File: src/rtl/cpu_ctrl_pkg.sv
// Shared types and constants for the multi-cycle CPU control FSM and its instruction decoder.
package cpu_ctrl_pkg;

    localparam int unsigned STATE_W  = 3;
    localparam int unsigned OPCODE_W = 7;
    localparam int unsigned ALU_OP_W = 2;
    localparam int unsigned TMO_W    = 8;
    localparam int unsigned PERF_W   = 32;

    typedef enum logic [STATE_W-1:0] {
        ST_FETCH  = 3'd0,
        ST_DECODE = 3'd1,
        ST_EXEC   = 3'd2,
        ST_MEM    = 3'd3,
        ST_WB     = 3'd4,
        ST_FAULT  = 3'd7
    } state_e;

    typedef enum logic [ALU_OP_W-1:0] {
        ALU_ADD   = 2'b00,
        ALU_CMP   = 2'b01,
        ALU_FUNCT = 2'b10
    } alu_op_e;

    typedef enum logic [1:0] {
        CLS_R      = 2'd0,
        CLS_LOAD   = 2'd1,
        CLS_STORE  = 2'd2,
        CLS_BRANCH = 2'd3
    } instr_cls_e;

    localparam logic [OPCODE_W-1:0] OP_RTYPE  = 7'b0110011;
    localparam logic [OPCODE_W-1:0] OP_LOAD   = 7'b0000011;
    localparam logic [OPCODE_W-1:0] OP_STORE  = 7'b0100011;
    localparam logic [OPCODE_W-1:0] OP_BRANCH = 7'b1100011;

    typedef struct packed {
        logic       valid;
        instr_cls_e cls;
    } decode_t;

    // Classify an opcode; anything outside the four supported groups is invalid.
    function automatic decode_t decode_opcode(input logic [OPCODE_W-1:0] op);
        decode_t d;
        d.valid = 1'b1;
        d.cls   = CLS_R;
        case (op)
            OP_RTYPE:  d.cls = CLS_R;
            OP_LOAD:   d.cls = CLS_LOAD;
            OP_STORE:  d.cls = CLS_STORE;
            OP_BRANCH: d.cls = CLS_BRANCH;
            default:   d.valid = 1'b0;
        endcase
        return d;
    endfunction

endpackage

File: src/rtl/ctrl_timeout_cnt.sv
// Memory wait-cycle counter; hit_c flags the cycle in which one more unready cycle reaches LIMIT.
module ctrl_timeout_cnt
    import cpu_ctrl_pkg::*;
#(
    parameter int unsigned LIMIT = 255
) (
    input  logic clk,
    input  logic rst,
    input  logic clr,
    input  logic en,
    output logic hit_c
);

    logic [TMO_W-1:0] count;

    always_ff @(posedge clk) begin
        if (rst || clr) begin
            count <= '0;
        end else if (en) begin
            count <= count + TMO_W'(1);
        end
    end

    // Compared against LIMIT-1 so a ready arriving in the hit cycle still wins.
    assign hit_c = (count == TMO_W'(LIMIT - 1));

endmodule

File: src/rtl/cpu_ctrl_fsm.sv
// Multi-cycle CPU control FSM: FETCH/DECODE/EXEC/MEM/WB with memory timeout and sticky FAULT.
// Optional macro CPU_CTRL_PERF_CNT_EN adds cycle and retired-instruction counters.
module cpu_ctrl_fsm
    import cpu_ctrl_pkg::*;
#(
    parameter int unsigned MEM_TIMEOUT = 255
) (
    input  logic                clk_in,
    input  logic                rst_in,
    input  logic [OPCODE_W-1:0] opcode_in,
    input  logic                branch_taken_in,
    input  logic                mem_ready_in,
    output logic                mem_req_out,
    output logic                mem_we_out,
    output logic                mem_addr_sel_out,
    output logic                ir_we_out,
    output logic                pc_we_out,
    output logic                pc_src_out,
    output logic                alu_src_out,
    output logic [ALU_OP_W-1:0] alu_op_out,
    output logic                rf_we_out,
    output logic                wb_sel_out,
    output logic [STATE_W-1:0]  state_out,
    output logic                retire_out,
    output logic                fault_out
`ifdef CPU_CTRL_PERF_CNT_EN
    ,
    output logic [PERF_W-1:0]   cycle_cnt_out,
    output logic [PERF_W-1:0]   retired_cnt_out
`endif
);

    state_e     state_q;
    state_e     state_d;
    instr_cls_e cls_q;
    decode_t    dec;
    logic       mem_wait;
    logic       tmo_hit;

    always_comb begin
        dec = decode_opcode(opcode_in);
    end

    assign mem_wait = (state_q == ST_FETCH) || (state_q == ST_MEM);

    // Counter is cleared outside the memory states and on every completed transfer.
    ctrl_timeout_cnt #(
        .LIMIT (MEM_TIMEOUT)
    ) u_tmo (
        .clk   (clk_in),
        .rst   (rst_in),
        .clr   (!mem_wait || mem_ready_in),
        .en    (mem_wait && !mem_ready_in),
        .hit_c (tmo_hit)
    );

    always_ff @(posedge clk_in) begin
        if (rst_in) begin
            state_q <= ST_FETCH;
        end else begin
            state_q <= state_d;
        end
    end

    // Instruction class captured in DECODE so later opcode changes are ignored.
    always_ff @(posedge clk_in) begin
        if (rst_in) begin
            cls_q <= CLS_R;
        end else if (state_q == ST_DECODE && dec.valid) begin
            cls_q <= dec.cls;
        end
    end

    always_comb begin
        state_d = state_q;
        case (state_q)
            ST_FETCH: begin
                if (mem_ready_in) begin
                    state_d = ST_DECODE;
                end else if (tmo_hit) begin
                    state_d = ST_FAULT;
                end
            end
            ST_DECODE: begin
                state_d = dec.valid ? ST_EXEC : ST_FAULT;
            end
            ST_EXEC: begin
                case (cls_q)
                    CLS_R:      state_d = ST_WB;
                    CLS_LOAD:   state_d = ST_MEM;
                    CLS_STORE:  state_d = ST_MEM;
                    CLS_BRANCH: state_d = ST_FETCH;
                    default:    state_d = ST_FAULT;
                endcase
            end
            ST_MEM: begin
                if (mem_ready_in) begin
                    state_d = (cls_q == CLS_LOAD) ? ST_WB : ST_FETCH;
                end else if (tmo_hit) begin
                    state_d = ST_FAULT;
                end
            end
            ST_WB:    state_d = ST_FETCH;
            ST_FAULT: state_d = ST_FAULT;
            default:  state_d = ST_FAULT;
        endcase
    end

    // Moore decode from state, qualified by ready/branch_taken; everything held low in reset.
    always_comb begin
        mem_req_out      = 1'b0;
        mem_we_out       = 1'b0;
        mem_addr_sel_out = 1'b0;
        ir_we_out        = 1'b0;
        pc_we_out        = 1'b0;
        pc_src_out       = 1'b0;
        alu_src_out      = 1'b0;
        alu_op_out       = ALU_ADD;
        rf_we_out        = 1'b0;
        wb_sel_out       = 1'b0;
        retire_out       = 1'b0;
        fault_out        = 1'b0;
        if (!rst_in) begin
            case (state_q)
                ST_FETCH: begin
                    mem_req_out = 1'b1;
                    if (mem_ready_in) begin
                        ir_we_out = 1'b1;
                        pc_we_out = 1'b1;
                    end
                end
                ST_EXEC: begin
                    case (cls_q)
                        CLS_R: begin
                            alu_op_out = ALU_FUNCT;
                        end
                        CLS_LOAD, CLS_STORE: begin
                            alu_src_out = 1'b1;
                            alu_op_out  = ALU_ADD;
                        end
                        CLS_BRANCH: begin
                            alu_op_out = ALU_CMP;
                            pc_we_out  = branch_taken_in;
                            pc_src_out = 1'b1;
                            retire_out = 1'b1;
                        end
                        default: ;
                    endcase
                end
                ST_MEM: begin
                    mem_req_out      = 1'b1;
                    mem_addr_sel_out = 1'b1;
                    mem_we_out       = (cls_q == CLS_STORE);
                    retire_out       = mem_ready_in && (cls_q == CLS_STORE);
                end
                ST_WB: begin
                    rf_we_out  = 1'b1;
                    wb_sel_out = (cls_q == CLS_LOAD);
                    retire_out = 1'b1;
                end
                ST_FAULT: begin
                    fault_out = 1'b1;
                end
                default: ;
            endcase
        end
    end

    assign state_out = state_q;

`ifdef CPU_CTRL_PERF_CNT_EN
    logic [PERF_W-1:0] cycle_cnt_q;
    logic [PERF_W-1:0] retired_cnt_q;

    // Both counters freeze once the FSM is stuck in FAULT.
    always_ff @(posedge clk_in) begin
        if (rst_in) begin
            cycle_cnt_q   <= '0;
            retired_cnt_q <= '0;
        end else if (state_q != ST_FAULT) begin
            cycle_cnt_q <= cycle_cnt_q + PERF_W'(1);
            if (retire_out) begin
                retired_cnt_q <= retired_cnt_q + PERF_W'(1);
            end
        end
    end

    assign cycle_cnt_out   = cycle_cnt_q;
    assign retired_cnt_out = retired_cnt_q;
`endif

endmodule

File: config.mk
export PLATFORM = asap7
export DESIGN_NAME = cpu_ctrl_fsm
export DESIGN_NICKNAME = d
export VERILOG_FILES = /design/src/rtl/cpu_ctrl_pkg.sv /design/src/rtl/ctrl_timeout_cnt.sv /design/src/rtl/cpu_ctrl_fsm.sv
export SDC_FILE = /design/constraint.sdc
export NUM_CORES = 1
export LEC_CHECK = 0
export BUFFER_PORTS_ARGS = -buffer_cell BUFx2_ASAP7_75t_R
export CORE_MARGIN = 2
export CORE_UTILIZATION = 45
export CORNER = TC
export CTS_BUF_LIST = BUFx8_ASAP7_75t_R
export DETAILED_ROUTE_END_ITERATION = 8
export PLACE_DENSITY = 0.75
export SLEW_MARGIN = 40
export SYNTH_ARGS = -nofsm -noshare
export SYNTH_HDL_FRONTEND = slang
export SYNTH_SLANG_ARGS = --single-unit
File: constraint.sdc
# times in ps, capacitances in fF
create_clock -name clk_in -period 250 [get_ports clk_in]
set_input_delay 50 -clock clk_in [delete_from_list [all_inputs] [get_ports clk_in]]
set_output_delay 50 -clock clk_in [all_outputs]
set_load 0.5 [all_outputs]
==> reports/qor.csv, run 1 <==
metric;value;unit
status;finished, violations left;
failed_checks;setup timing;
routed_wl;342;um
post-route-period-util;111.6;%
synthArstFlopShare;0;%
switching_share;35.32;%
insertion_delay;43;ps
syn-instance-count;101;
startpoint_type;flop;
arrival;229;ps
synth_comb_area_leader;simple AND/OR/NAND/NOR gates;
reg2reg_depth;6;
min_path_type;input pin to flop;
final_util;67.72;%
grt_pass1_wl;510;um
drtIter0Drc;43;
seq_power_share;25.7;%
diodes;0;
p_switching;118.1;uW
wire_per_inst;1.849;um
cts.sinks;13;
hpwlAfterDp;242.3;um
skew;1.548;ps
netlist_area;12.89;um2
final_antenna_net_count;0;
path_cells;BUFx3 -> AND2x4 -> AND2x2 -> AND3x1 -> BUFx3;
p_leak;18.80;nW
viasPerCell;6.335;
clock.fmax;3.585;GHz
reg2reg_slack;-6;ps
hold_path_startpoint;rst_in;
grt_max_degree;13;
p_clk_share;19.4;%
synth_compound_area_share;15.27;%
clkSlewWorstSetupHoldPaths;12;ps
gr-total-overflow;0;
r2r_end;u_tmo.count[6];
num_rows;19;
synth_seq_cells;13;
synthAdderAreaFrac;1.018;%
final-max-slew-violation-count;0;
dr_total_vias;1172;
nets;159;
power.total;334.3;uW
max_slew_margin;86.73;%
initial_core_util;47.48;%
powerDensity;18180;nW/um2
h-tree-depth;1;
synth_common_cells;13 x DFFHQNx1, 10 x AND2x2, 9 x INVx1;
ys_warn_count;1;
yosys.area.top_type;DFFHQNx1;
synth_top_area_share;29.41;%
die_y;9.351;um
crit_path_max_fanout;5;
hold_violations;0;
peakVddDrop;8.231;mV
yosysUniqueCellTypes;33;
max_stage_delay;61;ps
first_pass_iters;2;
hold_end;state_out[1];
ys_top_cells_by_area;DFFHQNx1 29%, AND2x2 6.8%, XOR2x2 6.2%;
synth_simple_gate_area_share;37.44;%
rsz0062_at_grt;yes;
cts_buffer_depth;2;
p_int;216.2;uW
worst-slew-pin-transition;42.48;ps
finalSetupViolations;15;
drive_gt1_share;57.82;%
cp_top_family;simple AND/OR/NAND/NOR gates;
syn_nets;112;
slowest_stage;DFFHQNx1;
drcViolationCount;0;
core;27.15;um2
synth.most_common_cell;DFFHQNx1;
grt_pass1_vias;1098;
ys_dominant_reg_cell;DFFHQNx1;
portBuffers;26;
whs_path_depth;3;
syn_avg_cell_area;0.1276;um2
die_area;87.44;um2
max_cap_violations;0;
cp_num_buf_inv;2;
min_period;278.9;ps
crit_path_end_kind;primary output;
synth_xor_area_share;8.824;%
gp_congestion;0.5032;
cts-root-buf;BUFx8;
crit_type;flop to primary output;
cts_tree;done;
r2r-start;state_out[1];
seq_area_frac_synth;29.41;%
gr-usage-all-layers;4.466;%
critical_path_required;200;ps
hold_buffers;0;
combPwrFrac;55.0;%
cts_buffers;3;
ioPinCount;27;
syn_to_final_growth;42.64;%
final.setup.worst_slack;-28.91;ps
die_width;9.351;um
crit_top_cell;BUFx3;
## cell families (layout without fill, tap and decap cells)
kind of cell | count (synthesis) | after routing
AO/OA/AOI/OAI | 16 | 16
flip-flops | 13 | 13
buffers and inverters | 16 | 62
adder cells (fa/ha/maj) | 1 | 1
AND/OR/NAND/NOR | 48 | 48
XOR/XNOR | 7 | 7
## layer usage
| layer | global-route usage [%] | vias to the layer above | wire, um |
|---|---|---|---|
| M3 | 9.819 | 83 | 186 |
| M4 | 1.664 | 31 | 31 |
| M2 | 7.729 | 609 | 96 |
| M6 | 0 | 0 | 0 |
| M5 | 2.388 | 0 | 26 |
| M1 | - | 449 | - |
| M7 | 0 | - | 0 |
## power groups by stage
stage	logic, mW	registers (mW)	clock network [mW]
5_1_grt	0.190	0.0866	0.0674
4_1_cts	0.163	0.0859	0.0646
2_1_floorplan	0.102	0.0889	0
6_report	0.184	0.0858	0.0647
3_5_place_dp	0.137	0.0900	0
3_3_place_gp	0.137	0.0897	0
## repair_timing
item,CTS,global route
setup endpoints to repair,12,22
gates cloned,0,0
resized for setup,6,13
pin swaps,8,6
setup buffers,6,5
## state kept, by name, indices dropped and copies added (netlist names)
| signal | count |
|---|---|
| u_tmo.count | 8 |
| state_out | 3 |
| cls_q | 2 |
## how the worst max path moves through the flow
stage	startpoint	to	slack, ps	cells past startpoint
after floorplan	state_out[2]	retire_out	26	3
after detailed placement	state_out[0]	retire_out	1	5
after global routing	state_out[1]	wb_sel_out	-34	5
after global placement	state_out[0]	retire_out	3	5
final	state_out[1]	wb_sel_out	-29	5
after CTS	state_out[1]	retire_out	-29	6
## cell usage in the layout, fill, tap and decap left out, types with 3 or more instances in the layout
| master | count |
|---|---|
| BUFx6f | 5 |
| XOR2x2 | 5 |
| AND5x1 | 5 |
| NOR2x1 | 4 |
| DFFHQNx1 | 12 |
| AND2x2 | 9 |
| AND3x1 | 3 |
| BUFx3 | 22 |
| INVx1 | 9 |
| BUFx8 | 3 |
| OA211x2 | 4 |
| BUFx2 | 20 |
| AO21x1 | 4 |
| OR3x1 | 7 |
| NAND2x1 | 3 |
## worst register-to-register path: stages, from the launching register on
cell      delay [ps]
DFFHQNx1          60
BUFx3             32
BUFx6f            21
XOR2x1            29
OR3x2             47
NOR2x2            24
AND3x2            32
## area by class of cell
cell class / instances / area, um2
fill: 126 / 8.763
multi-input combinational: 72 / 8.223
timing repair buffer: 47 / 4.112
sequential: 13 / 3.805
tap: 38 / 1.108
inverter: 11 / 0.5540
clock buffer: 3 / 0.5249
clock inverter: 1 / 0.05832
## per-stage QoR
stage          std cells  area, um2  setup TNS (ps)  worst slack (ps)  hold slack (ps)
4_1_cts              181      17.79          -225.6            -29.37            40.88
6_report             185      18.39          -179.7            -28.91            39.89
3_3_place_gp         171      16.45               0             2.972            66.42
5_1_grt              185      18.39          -289.8            -34.50            40.20
3_5_place_dp         171      16.45               0             1.229            66.67
2_1_floorplan        101      12.89               0             25.84            64.76
Note: power is estimated with default switching activity, not from simulation.
==> run 2: changes to the inputs <==
--- a/config.mk
+++ b/config.mk
@@ -11,7 +11,8 @@
 export CORNER = TC
 export CTS_BUF_LIST = BUFx8_ASAP7_75t_R
 export DETAILED_ROUTE_END_ITERATION = 8
-export PLACE_DENSITY = 0.75
+export MAX_ROUTING_LAYER = M5
+export PLACE_DENSITY = 0.83
 export SLEW_MARGIN = 40
 export SYNTH_ARGS = -nofsm -noshare
 export SYNTH_HDL_FRONTEND = slang
==> reports/qor.csv, run 2 (synthesized netlist as in run 1, its figures left out) <==
metric;value;unit
arrival;237;ps
p_leak;20.36;nW
viasPerCell;6.195;
min_period;286.9;ps
fin_hold_ws;40.82;ps
gr-usage-all-layers;6.630;%
syn_to_final_growth;51.35;%
clkSlewWorstSetupHoldPaths;13;ps
startpoint_type;flop;
crit_type;flop to primary output;
hold_violations;0;
hold_end;cls_q[0];
diodes;0;
gp_congestion;0.5253;
crit_path_end_kind;primary output;
die_area;87.44;um2
p_clk_share;17.6;%
slowest_stage;DFFHQNx2;
first_pass_iters;3;
layout_commonest_cell;BUFx3;
cts.sinks;13;
combPwrFrac;57.6;%
max_cap_violations;0;
clock.fmax;3.486;GHz
skew;1.284;ps
whs_path_depth;2;
h-tree-depth;1;
critical_path_required;200;ps
powerDensity;18750;nW/um2
failed_checks;setup timing;
fin_tns_setup;-196.0;ps
p_switching;128.8;uW
initial_core_util;47.48;%
busiest_layer;M3;
finalSetupViolations;13;
hold_buffers;0;
largest_reg_flops;8;
r2r-start;state_out[0];
cp_top_family;simple AND/OR/NAND/NOR gates;
switching_share;35.22;%
grt_max_degree;9;
crit_path_max_fanout;3;
cts_buffer_depth;2;
r2r_end;u_tmo.count[4];
drive_gt1_share;62.50;%
cts_buffers;3;
layout_common_cells;26 x BUFx3, 18 x BUFx2, 10 x DFFHQNx1, 9 x INVx1;
reg2reg_depth;6;
drcViolationCount;0;
dp_worst_setup_slack;-0.6985;ps
power.total;365.7;uW
gr-total-overflow;0;
cts-root-buf;BUFx8;
hpwlAfterDp;243.2;um
final_util;71.86;%
regMostFlops;u_tmo.count;
ioPinCount;27;
reg2reg_slack;-6;ps
drtIter0Drc;29;
peakVddDrop;9.798;mV
final-max-slew-violation-count;0;
max_slew_margin;85.62;%
portBuffers;26;
max_stage_delay;71;ps
rsz0062_at_grt;yes;
min_path_type;input pin to flop;
die_y;9.351;um
final.setup.worst_slack;-36.88;ps
cts_tree;done;
routed_wl;383;um
crit_top_cell;AND3x4;
cp_num_buf_inv;1;
seq_power_share;24.8;%
p_int;236.9;uW
nets;164;
status;finished, violations left;
use_m2;9.051;%
insertion_delay;43;ps
grtUsagem4;1.711;%
final_antenna_net_count;0;
grtUsagem3;10.93;%
hold_path_startpoint;opcode_in[6];
core;27.15;um2
worst-slew-pin-transition;46.01;ps
post-route-period-util;114.8;%
wire_per_inst;2.016;um
path_cells;NOR2x2 -> AND3x4 -> AND3x4 -> AO221x1 -> BUFx3;
num_rows;19;
grt_pass1_wl;573;um
die_width;9.351;um
dr_total_vias;1177;
grt_pass1_vias;1216;
-- run 2: cell types whose count changed in the layout (fill, tap and decap cells not counted), moves of 2 or more --
cell,previous run,this run
AND5x2,0,2
BUFx6f,5,8
BUFx2,20,18
DFFHQNx2,1,3
DFFHQNx1,12,10
BUFx3,22,26
AND5x1,5,3
-- run 2: power groups by stage --
| stage | combinational, mW | sequential, mW | clock, mW |
|---|---|---|---|
| 3_3_place_gp | 0.129 | 0.0956 | 0 |
| 6_report | 0.211 | 0.0906 | 0.0643 |
| 4_1_cts | 0.190 | 0.0897 | 0.0644 |
| 5_1_grt | 0.217 | 0.0908 | 0.0664 |
| 3_5_place_dp | 0.130 | 0.0964 | 0 |
| 2_1_floorplan | 0.102 | 0.0889 | 0 |
-- run 2: worst max path at each step --
stage | from | end | slack (ps) | cells after the start
final | state_out[1] | retire_out | -37 | 5
after global routing | state_out[1] | retire_out | -42 | 5
after floorplan | state_out[2] | retire_out | 26 | 3
after CTS | state_out[1] | retire_out | -30 | 5
after detailed placement | state_out[0] | retire_out | -0.7 | 5
after global placement | state_out[0] | retire_out | 2 | 5
-- run 2: cell type report --
| cell class | count | area (um2) |
|---|---|---|
| Multi-Input combinational cell | 72 | 8.690 |
| Fill cell | 122 | 7.640 |
| Timing Repair Buffer | 52 | 4.753 |
| Sequential cell | 13 | 3.835 |
| Tap cell | 38 | 1.108 |
| Inverter | 11 | 0.5395 |
| Clock buffer | 3 | 0.5249 |
| Clock inverter | 1 | 0.05832 |
-- run 2: routing by layer --
metal  up-vias  wire length (um)
M7           -                 0
M6           0                 0
M5           0                25
M4          25                33
M3          74               197
M2         619               126
M1         459                 -
-- run 2: what timing repair did --
action	in CTS	in global routing
setup buffers	14	4
endpoints found under the hold margin	0	0
pin swaps	13	6
setup endpoints to repair	12	21
gates resized for setup	19	10
-- run 2: worst register-to-register path: stages (launching register included) --
cell	delay, ps
DFFHQNx2	66
BUFx6f	27
BUFx6f	19
XOR2x1	29
OR3x2	49
NOR2x2	24
AND3x2	32
-- run 2: through the flow --
step	instances	instance area, um2
2_1_floorplan	101	12.89
3_3_place_gp	170	16.36
3_5_place_dp	170	16.36
4_1_cts	188	18.92
5_1_grt	190	19.51
6_report	190	19.51
